[config.mk]
export PLATFORM = ihp-sg13g2
export DESIGN_NAME = mem_port_arbiter
export DESIGN_NICKNAME = d
export VERILOG_FILES = /design/src/rtl/mem_port_arbiter.sv
export SDC_FILE = /design/constraint.sdc
export NUM_CORES = 1
export LEC_CHECK = 0
export BUFFER_PORTS_ARGS = -buffer_cell sg13g2_buf_2
export CORE_ASPECT_RATIO = 1.1
export CORE_MARGIN = 35
export CORE_UTILIZATION = 44
export CTS_CLUSTER_DIAMETER = 100
export CTS_CLUSTER_SIZE = 5
export DETAILED_ROUTE_END_ITERATION = 6
export PLACE_DENSITY_LB_ADDON = 0.15
export SYNTH_ARGS = -nofsm -noshare
export SYNTH_HDL_FRONTEND = slang
export SYNTH_SLANG_ARGS = --single-unit
[constraint.sdc]
create_clock -name i_clk -period 1.2 [get_ports i_clk]
set_input_delay 0.18 -clock i_clk [delete_from_list [all_inputs] [get_ports i_clk]]
set_output_delay 0.18 -clock i_clk [all_outputs]
set_load 0.02 [all_outputs]
[src/rtl/mem_port_arbiter.sv]
// mem_port_arbiter: shares one single-port memory between instruction
// fetch and load/store, data first, with a bounded fetch starvation guard.
module mem_port_arbiter #(
   parameter int STARVE_MAX = 4
) (
   input  logic        i_clk,
   input  logic        i_rst_n,
   input  logic        i_f_req,
   input  logic [31:0] i_f_addr,
   output logic        o_f_valid,
   output logic        o_f_err,
   output logic [31:0] o_f_data,
   input  logic        i_d_req,
   input  logic        i_d_write,
   input  logic [31:0] i_d_addr,
   input  logic [31:0] i_d_wdata,
   input  logic [1:0]  i_d_size,
   output logic        o_d_done,
   output logic        o_d_err,
   output logic [31:0] o_d_rdata,
   output logic        o_m_req,
   output logic        o_m_write,
   output logic [31:0] o_m_addr,
   output logic [31:0] o_m_wdata,
   output logic [1:0]  o_m_size,
   input  logic        i_m_ready,
   input  logic [31:0] i_m_rdata,
   output logic        o_busy
);

   typedef enum logic [1:0] {
      IDLE  = 2'd0,
      FETCH = 2'd1,
      DATA  = 2'd2
   } state_t;

   localparam logic [3:0] STARVE_LIM = 4'(STARVE_MAX);

   localparam logic [1:0] SZ_NONE = 2'b00;
   localparam logic [1:0] SZ_HALF = 2'b10;
   localparam logic [1:0] SZ_WORD = 2'b11;

   state_t      state;
   logic [3:0]  cnt;
   logic [31:0] addr_q;
   logic [31:0] wdata_q;
   logic [1:0]  size_q;
   logic        write_q;

   logic        idle;
   logic        sel_d;
   logic        sel_f;
   logic        d_none;
   logic        d_mis;
   logic        f_mis;
   logic        d_go;
   logic        f_go;
   logic [3:0]  cnt_inc;

   // Requester selection and alignment checks, only meaningful in IDLE.
   always_comb begin
      idle    = (state == IDLE);
      sel_d   = idle && i_d_req && (!i_f_req || (cnt < STARVE_LIM));
      sel_f   = idle && !sel_d && i_f_req;
      d_none  = (i_d_size == SZ_NONE);
      d_mis   = 1'b0;
      unique case (1'b1)
         (i_d_size == SZ_HALF): d_mis = i_d_addr[0];
         (i_d_size == SZ_WORD): d_mis = |i_d_addr[1:0];
         default:               d_mis = 1'b0;
      endcase
      f_mis   = |i_f_addr[1:0];
      d_go    = sel_d && !d_none && !d_mis;
      f_go    = sel_f && !f_mis;
      cnt_inc = (cnt >= STARVE_LIM) ? STARVE_LIM : cnt + 4'd1;
   end

   // Transaction FSM: grants in IDLE, waits for memory in FETCH/DATA.
   always_ff @(posedge i_clk or negedge i_rst_n) begin
      if (!i_rst_n) begin
         state   <= IDLE;
         cnt     <= '0;
         addr_q  <= '0;
         wdata_q <= '0;
         size_q  <= '0;
         write_q <= 1'b0;
      end else begin
         unique case (state)
            IDLE: begin
               if (d_go) begin
                  addr_q  <= i_d_addr;
                  wdata_q <= i_d_wdata;
                  size_q  <= i_d_size;
                  write_q <= i_d_write;
                  cnt     <= i_f_req ? cnt_inc : 4'd0;
                  state   <= DATA;
               end else if (f_go) begin
                  addr_q  <= i_f_addr;
                  size_q  <= SZ_WORD;
                  write_q <= 1'b0;
                  cnt     <= '0;
                  state   <= FETCH;
               end
            end
            FETCH, DATA: begin
               if (i_m_ready) state <= IDLE;
            end
            default: state <= IDLE;
         endcase
      end
   end

   // Memory side follows the latched transaction; request only when active.
   always_comb begin
      o_busy    = !idle;
      o_m_req   = !idle;
      o_m_write = write_q;
      o_m_addr  = addr_q;
      o_m_wdata = wdata_q;
      o_m_size  = size_q;
   end

   // Completions: immediate for rejected/empty requests, else on memory ready.
   always_comb begin
      o_f_err   = i_rst_n && sel_f && f_mis;
      o_f_valid = o_f_err ||
                  (i_rst_n && (state == FETCH) && i_m_ready);
      o_f_data  = (state == FETCH) ? i_m_rdata : '0;
      o_d_err   = i_rst_n && sel_d && !d_none && d_mis;
      o_d_done  = (i_rst_n && sel_d && (d_none || d_mis)) ||
                  (i_rst_n && (state == DATA) && i_m_ready);
      o_d_rdata = (state == DATA) ? i_m_rdata : '0;
   end

endmodule

# Word-level counts from Yosys, hierarchy flattened
# Index checks and enable logic that the tools add are counted.
# Widths: inputs -> output; s select.
# classes
n_addsub,1
n_lt_le_gt_ge,2
n_eq_ne,6
muxes,17
n_reduce_logical,36
# ops
cell,count
$mux 32,4
$logic_and 1x1->1,17
$mux 4,4
$mux 2,5
$eq 2x2->1 const B,3
$logic_not 1->1,6
$reduce_and 2->1,3
$reduce_or 2->1,3
$add 4x1->4 const B,1
$ge 4x3->1 const B,1
$logic_not 2->1,2
$logic_or 1x1->1,4
$lt 4x3->1 const B,1
$pmux 2 s2,1
$ne 3x1->1 const B,1
$eq 2x1->1 const B,1
$mux 1,2
$ne 2x2->1 const B,1
$pmux 1 s2,1
$reduce_bool 2->1,1
# word_totals
register_bits,73
out_inout_bits,137

# Longest topological paths before layout
# Gate-level depths: netlist of the first run.
# logic_depth
ltp_word,10
depth_mapped,7
mapped_depth_nobuf,4

# Worst setup path before layout of the first run
# Ideal clock, no wire load.
# synth_timing
path_kind,register -> output
start,reg state[1]
end,out o_f_valid
t_arrival_ps,833
required_ps,1020
setup_slack_ps,187
stages_incl_launch_ff,5
n_path_buf,0
path_cell_list,dfrbpq_1 > nor2_2 > inv_1 > nor3_1 > nand2b_1
# synth_via
elab_chain_cells,9
word_cells_on_any_way,12
classes_between,eq/ne (1); reduce/logical (11)
# synth_rtl
item,line,source
"start, declared",43,state_t state;
"start signal, assigned",81,state <= IDLE;
"start signal, assigned",96,state <= DATA;
"start signal, assigned",102,state <= FETCH;
$logic_not 2->1 (*),62,idle = (state == IDLE);
$logic_and 1x1->1 (2 in series),63,sel_d = idle && i_d_req && (!i_f_req || (cnt < STARVE_LIM));
$logic_not 1->1,64,sel_f = idle && !sel_d && i_f_req;
$logic_and 1x1->1 (*) (2 in series),64,
$logic_and 1x1->1 (*) (2 in series),125,o_f_err = i_rst_n && sel_f && f_mis;
named net o_f_err,11,"output logic o_f_err,"
$logic_or 1x1->1 (*),126,o_f_valid = o_f_err ||
"end, declared",10,"output logic o_f_valid,"
# The timed path passes the listed nets; every way through them passes the cells marked *.

# Worst setup path in the final report of the first run
# layout_timing
start,reg state[0]
end,out o_f_data[20]
# layout_via
elab_chain_cells,2
# layout_rtl
item,line,source
$eq 2x1->1,128,o_f_data = (state == FETCH) ? i_m_rdata : '0;
$mux 32,128,
"end, declared",12,"output logic [31:0] o_f_data,"
# Every way passes these cells.

==> results of run 1 <==
## cells by family (layout without fill, tap and decap cells)
logic type	count (synthesis)	after routing	synth area share (%)
flip-flops	72	72	53.06
multiplexers	101	101	27.57
AND/OR/NAND/NOR	93	93	12.75
buffers and inverters	24	373	5.868
XOR/XNOR	1	1	0.2183
AO/OA/AOI/OAI	4	4	0.5459
## critical path: stages (launching register included)
cell and delay (ps):
dfrbpq_2 200, buf_1 70, nor2b_2 170, buf_8 120, buf_16 70, and2_1 130
buf_8 110
## final timing paths
check	start	endpoint	slack (ps)	cells past startpoint
max in group asynchronous	i_rst_n	o_m_addr[24]$_DFFE_PN0P_	590	4
min in group asynchronous	i_rst_n	o_m_addr[6]$_DFFE_PN0P_	210	2
min reg2reg	o_m_wdata[12]$_DFFE_PN0P_	o_m_wdata[12]$_DFFE_PN0P_	310	1
max	state[0]$_DFFE_PN0P_	o_f_data[20]	-180	6
min	i_d_addr[6]	o_m_addr[6]$_DFFE_PN0P_	40	2
max reg2reg	state[0]$_DFFE_PN0P_	o_m_addr[20]$_DFFE_PN0P_	-120	8
## per-layer routing
metal   track usage, %  vias to the layer above  wire [µm]  part of all wire, %
Metal1               -                     1752          -                    -
Metal2           23.72                     1840      14850                   51
Metal3           15.14                      139      12620                   44
Metal4          0.1061                        0       1408                  4.9
Metal5               0                        -          0                    0
## flip-flops by register name (all words and copies together), names as in the netlist
signal,count
o_m_addr,32
o_m_wdata,32
cnt,3
o_m_size,2
state,2
o_m_write,1
## through the flow
step | util, % | hold slack [ps] | area (µm²) | setup slack [ps]
4_1_cts | 74.66 | 25.74 | 10910 | -109.5
6_report | 77.05 | 42.47 | 11260 | -175.9
5_1_grt | 77.05 | 8.787 | 11260 | -235.6
2_1_floorplan | - | 260.7 | 6648 | 187.5
3_5_place_dp | 62.75 | 286.3 | 9168 | 2.340
3_3_place_gp | 62.75 | 276.9 | 9168 | 14.73
## cells in the mapped netlist (all sizes together)
master,number
nor2,2
xor2,1
a21oi,2
o21ai,2
nor3,2
nand4,1
and2,72
mux2,101
nand3,3
inv,2
nand2b,6
nor2b,3
nand2,3
dfrbpq,72
buf,22
and3,1
## final cells by class
cell class / instances / area [µm²] / area share, %
clock inverters: 8 / 43.55 / 0.3868
multi-input cells: 199 / 2809 / 24.95
clock buffers: 17 / 391.9 / 3.482
flip-flops and latches: 72 / 3533 / 31.38
inverters: 2 / 16.33 / 0.1451
repair buffers: 346 / 4463 / 39.65
## power breakdown
group	internal, mW	switching [mW]
clock network	1.02	0.662
logic	1.51	1.34
registers	4.18	0.269
## repair_timing
item,CTS,global route
pin swaps,67,6
setup endpoints to repair,68,132
setup buffers,15,13
resized for setup,108,52
==> impl_metrics.tcl, run 1 <==
set metrics [dict create \
    avgRoutedWirePerCell_um 44.84 \
    cts-root-buf "buf_4" \
    die_y_um 198.9 \
    area.growth.synth_to_final_pct 69.32 \
    synth_nets 431 \
    finalCriticalPeriod_ps 1376 \
    synthesis.area_um2 6648 \
    worstSetupPathType "register to output port" \
    portBuffers 272 \
    cp-end-kind "output port" \
    gp_congestion 0.6470 \
    clockBufferDepth 2 \
    crit_path_max_fanout 6 \
    initial_core_util_pct 45.50 \
    violations "fanout limit, setup timing" \
    maxCapViolCount 0 \
    hold_class "primary input to register" \
    leakage_nw 359.2 \
    antenna_found_initial 0 \
    core_um2 14610 \
    num_tap_cells 0 \
    antenna_left 0 \
    stdcell_count 644 \
    overflow 0 \
    ys_seq_area_share_pct 53.06 \
    tightest_slew_ps 222.3 \
    clkSinkCount 72 \
    ioPinCount 273 \
    grt_pass1_wl_um 36680 \
    critPathRequiredTime_ps 1020 \
    worstSkewPairLatency_ps 330 \
    row_count 33 \
    setup_ws_ps -175.9 \
    synth_top_area_share_pct 53.06 \
    hold_buffers 0 \
    syn_inst 295 \
    p_total_mw 8.984 \
    drt_pass1_iterations 4 \
    synth_area_leaders "dfrbpq_1, mux2_1, and2_1" \
    fin_crit_sh_pct 114.7 \
    rsz0062_at_grt "yes" \
    slew_viol_final 0 \
    cts_tree "built" \
    layout.nets 774 \
    grt_pass1_vias 3686 \
    die_area_um2 37240 \
    via_count 3731 \
    mostFrequentLayoutCells "buf_2, mux2_1, buf_8, dfrbpq_1, and2_1" \
    synth_top_cell_by_area "dfrbpq_1" \
    drc 0 \
    max-slew-margin-rel_pct 91.14 \
    place_inst 594 \
    num_antenna_cells 0 \
    vdd.ir_drop.worst_mv 10.03 \
    clock.fmax_mhz 726.8 \
    setup_viol 126 \
    vias_per_cell 5.793 \
    power_density_nw_per_um2 798.1 \
    wirelength_um 28880 \
    hold_violations 0 \
    synth-seq-cells 72 \
    drv_fanout 1 \
    grt.total_usage_pct 9.491 \
    fin_worst_skew_ps 6.548 \
    ys_types 19 \
    clkTransAtPathRegs_ps 30 \
    ys_warn_count 1 \
    grt_max_degree 17 \
    fin_tns_setup_ps -12560 \
    drtIter0Drc 256 \
    synth.avg_cell_area_um2 22.54 \
    cts.htree.levels 4 \
    cts_inserted_buffers 17 \
    layout_commonest_cell "buf_2" \
    startpoint_type "register" \
    hpwlAfterDp_um 20570 \
    fillers 545 \
    critical_path_arrival_ps 1200 \
    post_route_cells_drive_above_1_share_pct 56.68 \
    die_width_um 187.2 \
    outcome "finished, violations left" \
]
Power figures use the tool's default switching activity.
==> run 2, diff against run 1 <==
--- a/config.mk
+++ b/config.mk
@@ -6,9 +6,10 @@
 export NUM_CORES = 1
 export LEC_CHECK = 0
 export BUFFER_PORTS_ARGS = -buffer_cell sg13g2_buf_2
+export CAP_MARGIN = 0
 export CORE_ASPECT_RATIO = 1.1
 export CORE_MARGIN = 35
-export CORE_UTILIZATION = 44
+export CORE_UTILIZATION = 47
 export CTS_CLUSTER_DIAMETER = 100
 export CTS_CLUSTER_SIZE = 5
 export DETAILED_ROUTE_END_ITERATION = 6
==> constraint.sdc (replaced) <==
create_clock -name i_clk -period 1.7 [get_ports i_clk]
set_input_delay 0.255 -clock i_clk [delete_from_list [all_inputs] [get_ports i_clk]]
set_output_delay 0.255 -clock i_clk [all_outputs]
set_load 0.02 [all_outputs]
==> run 2 against run 1 <==
The run ends with fanout limit unresolved. Wire length down 20%. Die area down 4.1%. Utilization down 7.6 points. Power down 33%. Final area down 16%. Global-route usage down 1.2 points. Flip-flop and latch count unchanged. Register-to-register slack better by 540 ps. Sequential power down 30%. Cell count down 5.4%. Hold slack better by 65 ps. Critical path type unchanged.
==> impl_metrics.tcl, run 2 (synthesis results as in run 1) <==
set metrics [dict create \
    row_count 32 \
    cts.htree.levels 4 \
    drt_pass1_iterations 4 \
    grt-busiest-layer "Metal2" \
    core_um2 13700 \
    min_from "i_m_ready" \
    hold_violations 0 \
    r2r_slack_ps 420 \
    grt_pass1_wl_um 30830 \
    layout_commonest_cell "buf_2" \
    multi_input_area_um2 2738 \
    setup_viol 0 \
    cp_cell_sequence "nor2b_2 -> buf_1 -> buf_1 -> and2_1 -> buf_2" \
    hold_class "primary input to register" \
    dr_wl_metal3_um 11340 \
    overflow 0 \
    rsz0062_at_grt "no" \
    initial_core_util_pct 48.52 \
    cp-end-kind "output port" \
    grt_pass1_vias 3398 \
    cts-root-buf "buf_4" \
    crit_top_cell "buf_1" \
    startpoint "state[0]$_DFFE_PN0P_" \
    leakage_nw 333.4 \
    layout.nets 739 \
    crit_path_max_fanout 8 \
    critPathRequiredTime_ps 1440 \
    mostFrequentLayoutCells "buf_2, mux2_1, and2_1, dfrbpq_1, buf_1" \
    holdPathEnd "state[1]$_DFFE_PN0P_" \
    critical_path_arrival_ps 1310 \
    gp_congestion 0.6346 \
    antenna_left 0 \
    grt.total_usage_pct 8.242 \
    hold_depth 2 \
    max-slew-margin-rel_pct 90.57 \
    avgRoutedWirePerCell_um 37.79 \
    area.growth.synth_to_final_pct 43.07 \
    antenna_found_initial 0 \
    drv_fanout 1 \
    regArea_um2 3527 \
    finalCriticalPeriod_ps 1561 \
    gr-usage-metal3_pct 14.81 \
    wl_metal2_um 11510 \
    post-route-util_pct 69.41 \
    fin_crit_sh_pct 91.85 \
    fin_worst_skew_ps 3.883 \
    grtUsagemetal4_pct 0 \
    fillers 684 \
    outcome "finished, violations left" \
    place_area_um2 9068 \
    cp_slowest_cell "dfrbpq_1" \
    worstReg2RegStart "state[1]$_DFFE_PN0P_" \
    reg2reg_depth 6 \
    die_y_um 194.7 \
    portBuffers 272 \
    ioPinCount 273 \
    worstSkewPairLatency_ps 330 \
    cpPeakStageDelay_ps 220 \
    vdd.ir_drop.worst_mv 7.666 \
    hpwlAfterDp_um 20420 \
    p_total_mw 5.977 \
    num_antenna_cells 0 \
    clkTransAtPathRegs_ps 30 \
    cp.depth 5 \
    cts_tree "built" \
    clkSinkCount 72 \
    post_route_cells_drive_above_1_share_pct 49.92 \
    die_width_um 183.4 \
    maxCapViolCount 0 \
    timing.rr.end "o_m_addr[8]$_DFFE_PN0P_" \
    postLayoutCellArea_um2 9511 \
    slew_viol_final 0 \
    cpLargestDelayFamily "buffers and inverters" \
    die_area_um2 35710 \
    clock.fmax_mhz 640.5 \
    vias_per_cell 5.174 \
    drtIter0Drc 143 \
    drc 0 \
    grt_max_degree 17 \
    fin_tns_setup_ps 0 \
    worstSetupPathType "register to output port" \
    num_tap_cells 0 \
    violations "fanout limit" \
    crit_buf_inv 3 \
    metal4_length_um 165 \
    metal2_usage_pct 18.45 \
    via_count 3151 \
    power_density_nw_per_um2 628.5 \
    tightest_slew_ps 236.4 \
    clockBufferDepth 2 \
    startpoint_type "register" \
    cts_setup_buffers 0 \
    wirelength_um 23010 \
    cts_inserted_buffers 17 \
]
[run 2: layer usage]
layer	part of all wire (%)	up-vias
Metal1	-	1676
Metal2	50	1439
Metal3	49	34
Metal4	0.72	2
Metal5	0.0087	-
[run 2: stage by stage]
stage	setup slack (ps)	hold WS [ps]	instances
after floorplan	612.5	260.7	295
after global placement	417.2	275.0	584
after detailed placement	352.8	287.9	584
after CTS	54.85	94.47	609
after global routing	40.46	79.20	609
final	138.6	107.1	609
[run 2: how the worst max path moves through the flow]
| stage | endpoint | slack (ps) |
|---|---|---|
| after floorplan | o_f_valid | 610 |
| after global placement | o_m_addr[10]$_DFFE_PN0P_ | 420 |
| after detailed placement | o_m_addr[10]$_DFFE_PN0P_ | 350 |
| after CTS | o_f_data[10] | 50 |
| after global routing | o_f_data[10] | 40 |
| final | o_f_data[10] | 140 |
[run 2: report_power, final]
| group | total [mW] | internal (mW) | switching, mW |
|---|---|---|---|
| registers | 3.13 | 2.95 | 0.176 |
| clock network | 1.18 | 0.722 | 0.461 |
| logic | 1.67 | 0.838 | 0.828 |
[run 2: timing repair]
action,in CTS,in global routing
endpoints found under the setup margin,0,9
resized for setup,0,2
hold buffers,0,0
[run 2: layout make-up]
class,instances,area share (%)
clock buffers,17,4.121
multi-input cells,199,28.79
clock inverters,8,0.4578
inverters,2,0.1145
flip-flops and latches,72,37.09
repair buffers,311,29.44
==> run 3, diff against run 2 <==
==> constraint.sdc (replaced) <==
create_clock -name i_clk -period 1.8 [get_ports i_clk]
set_input_delay 0.27 -clock i_clk [delete_from_list [all_inputs] [get_ports i_clk]]
set_output_delay 0.27 -clock i_clk [all_outputs]
set_load 0.02 [all_outputs]
==> run 3 against run 2 <==
Critical path depth did not move. Non-clock buffer count fell by 2. Worst setup slack improved by 4.2 ps. Clock power fell by 6%. Sequential share of layout area rose by 0.17 points. The flow still finishes with violations (fanout limit). Cell count fell by 0.33%. Critical path type unchanged. First-iteration DRC count fell by 29%.
==> impl_metrics.tcl, run 3 (synthesis results as in run 1) <==
set metrics [dict create \
    outcome "finished, violations left" \
    violations "fanout limit" \
    initial_core_util_pct 48.52 \
    cts_tree "built" \
    vdd.ir_drop.worst_mv 5.090 \
    ioPinCount 273 \
    swShare_pct 24.53 \
    worstSkewPairLatency_ps 320 \
    drc 0 \
    startpoint_type "register" \
    setup_ws_ps 142.8 \
    core_um2 13700 \
    die_y_um 194.7 \
    drtIter0Drc 102 \
    critPathRequiredTime_ps 1530 \
    layout_commonest_cell "buf_2" \
    hpwlAfterDp_um 20670 \
    ctsResizeCount 0 \
    worstReg2RegStart "state[1]$_DFFE_PN0P_" \
    via_count 3219 \
    overflow 0 \
    hold_class "primary input to register" \
    grt_pass1_wl_um 30970 \
    clockBufferDepth 2 \
    drv_fanout 1 \
    fin_crit_sh_pct 92.06 \
    die_area_um2 35710 \
    cts-root-buf "buf_4" \
    grt.total_usage_pct 8.277 \
    crit_buf_inv 3 \
    portBuffers 272 \
    vias_per_cell 5.303 \
    top_layer "Metal5" \
    tightest_slew_ps 323.8 \
    p_total_mw 5.634 \
    startpoint "state[1]$_DFFE_PN0P_" \
    post-route-util_pct 69.09 \
    maxCapViolCount 0 \
    cts.htree.levels 4 \
    fin_tns_setup_ps 0 \
    gp_congestion 0.6403 \
    cts_inserted_buffers 17 \
    critical_path_arrival_ps 1390 \
    hold_buffers 0 \
    max-slew-margin-rel_pct 87.09 \
    worstSetupPathType "register to output port" \
    power_density_nw_per_um2 595.1 \
    finalCriticalPeriod_ps 1657 \
    dr_wl_metal3_um 11400 \
    grt_pass1_vias 3373 \
    clock.fmax_mhz 603.4 \
    cpPeakStageDelay_ps 270 \
    crit_path_max_fanout 8 \
    setup_viol 0 \
    place_ws_ps 398.4 \
    fin_worst_skew_ps 6.325 \
    clkTransAtPathRegs_ps 30 \
    grt_max_degree 17 \
    slew_viol_final 0 \
    clockPowerShare_pct 19.7 \
    row_count 32 \
    fillers 673 \
    drt_pass1_iterations 4 \
    cp-end-kind "output port" \
    cell_internal_pwr_mw 4.252 \
    wirelength_um 23210 \
    regArea_um2 3527 \
    leakage_nw 337.3 \
    rsz0062_at_grt "no" \
    antenna_found_initial 0 \
    wl_metal2_um 11670 \
    mostFrequentLayoutCells "buf_2, mux2_1, and2_1, dfrbpq_1, buf_1" \
    multi_input_area_um2 2731 \
    num_antenna_cells 0 \
    die_width_um 183.4 \
    layout.nets 737 \
    cts_setup_buffers 0 \
    post_route_cells_drive_above_1_share_pct 48.93 \
    seqPwrFrac_pct 52.4 \
    crit_top_cell "buf_1" \
    cp_slowest_cell "nor2b_1" \
    avgRoutedWirePerCell_um 38.23 \
    switchingPower_mw 1.382 \
    pwr-share-comb_pct 27.9 \
    hold_violations 0 \
    area.growth.synth_to_final_pct 42.41 \
    min_from "i_m_ready" \
    num_tap_cells 0 \
    metal4_length_um 115 \
    clkSinkCount 72 \
    cp_cell_sequence "nor2b_1 -> buf_1 -> buf_1 -> and2_1 -> buf_2" \
    cpLargestDelayFamily "buffers and inverters" \
    antenna_left 0 \
]
==> run 3: cell type report <==
class,instances,share of cell area [%]
sequential,72,37.26
multi-input combinational,199,28.84
inverter,2,0.1150
clock buffer,17,4.140
timing repair buffer,309,29.19
clock inverter,8,0.4599
==> run 3: worst reg2reg max path, delay by kind of cell (launching register included) <==
kind | cells | stage delay [ps]
buf+inv | 2 | 310
flops | 1 | 200
mux | 2 | 250
simple gates | 2 | 400
==> run 3: path summary, 6_finish.rpt <==
kind | to | slack, ps | depth (start not counted)
worst min register to register | state[0]$_DFFE_PN0P_ | 290 | 1
worst max-delay path | o_d_rdata[28] | 140 | 5
max in group asynchronous | o_m_wdata[1]$_DFFE_PN0P_ | 880 | 4
worst max register to register | o_m_addr[24]$_DFFE_PN0P_ | 520 | 6
worst min-delay path | state[1]$_DFFE_PN0P_ | 120 | 2
min in group asynchronous | cnt[2]$_DFFE_PN0P_ | 370 | 2
==> run 3: power groups by stage <==
stage                     sequential [mW]  clock, mW  combinational (mW)
after CTS                            2.96       1.13                1.59
final                                2.95       1.11                1.57
after global placement               2.97          0                1.56
after floorplan                      3.20          0               0.630
after global routing                 2.99       1.19                1.67
after detailed placement             2.97          0                1.59
==> run 3: metrics by stage <==
stage	hold WS (ps)	instance area, µm²	instances
2_1_floorplan	260.7	6648	295
3_3_place_gp	278.1	9032	582
3_5_place_dp	279.1	9032	582
4_1_cts	109.0	9468	607
5_1_grt	95.61	9468	607
6_report	121.0	9468	607
==> run 3: routing by layer <==
metal / GRT usage, % / vias up
Metal1: - / 1676
Metal2: 18.74 / 1517
Metal3: 14.69 / 24
Metal4: 0.01199 / 2
Metal5: 0 / -
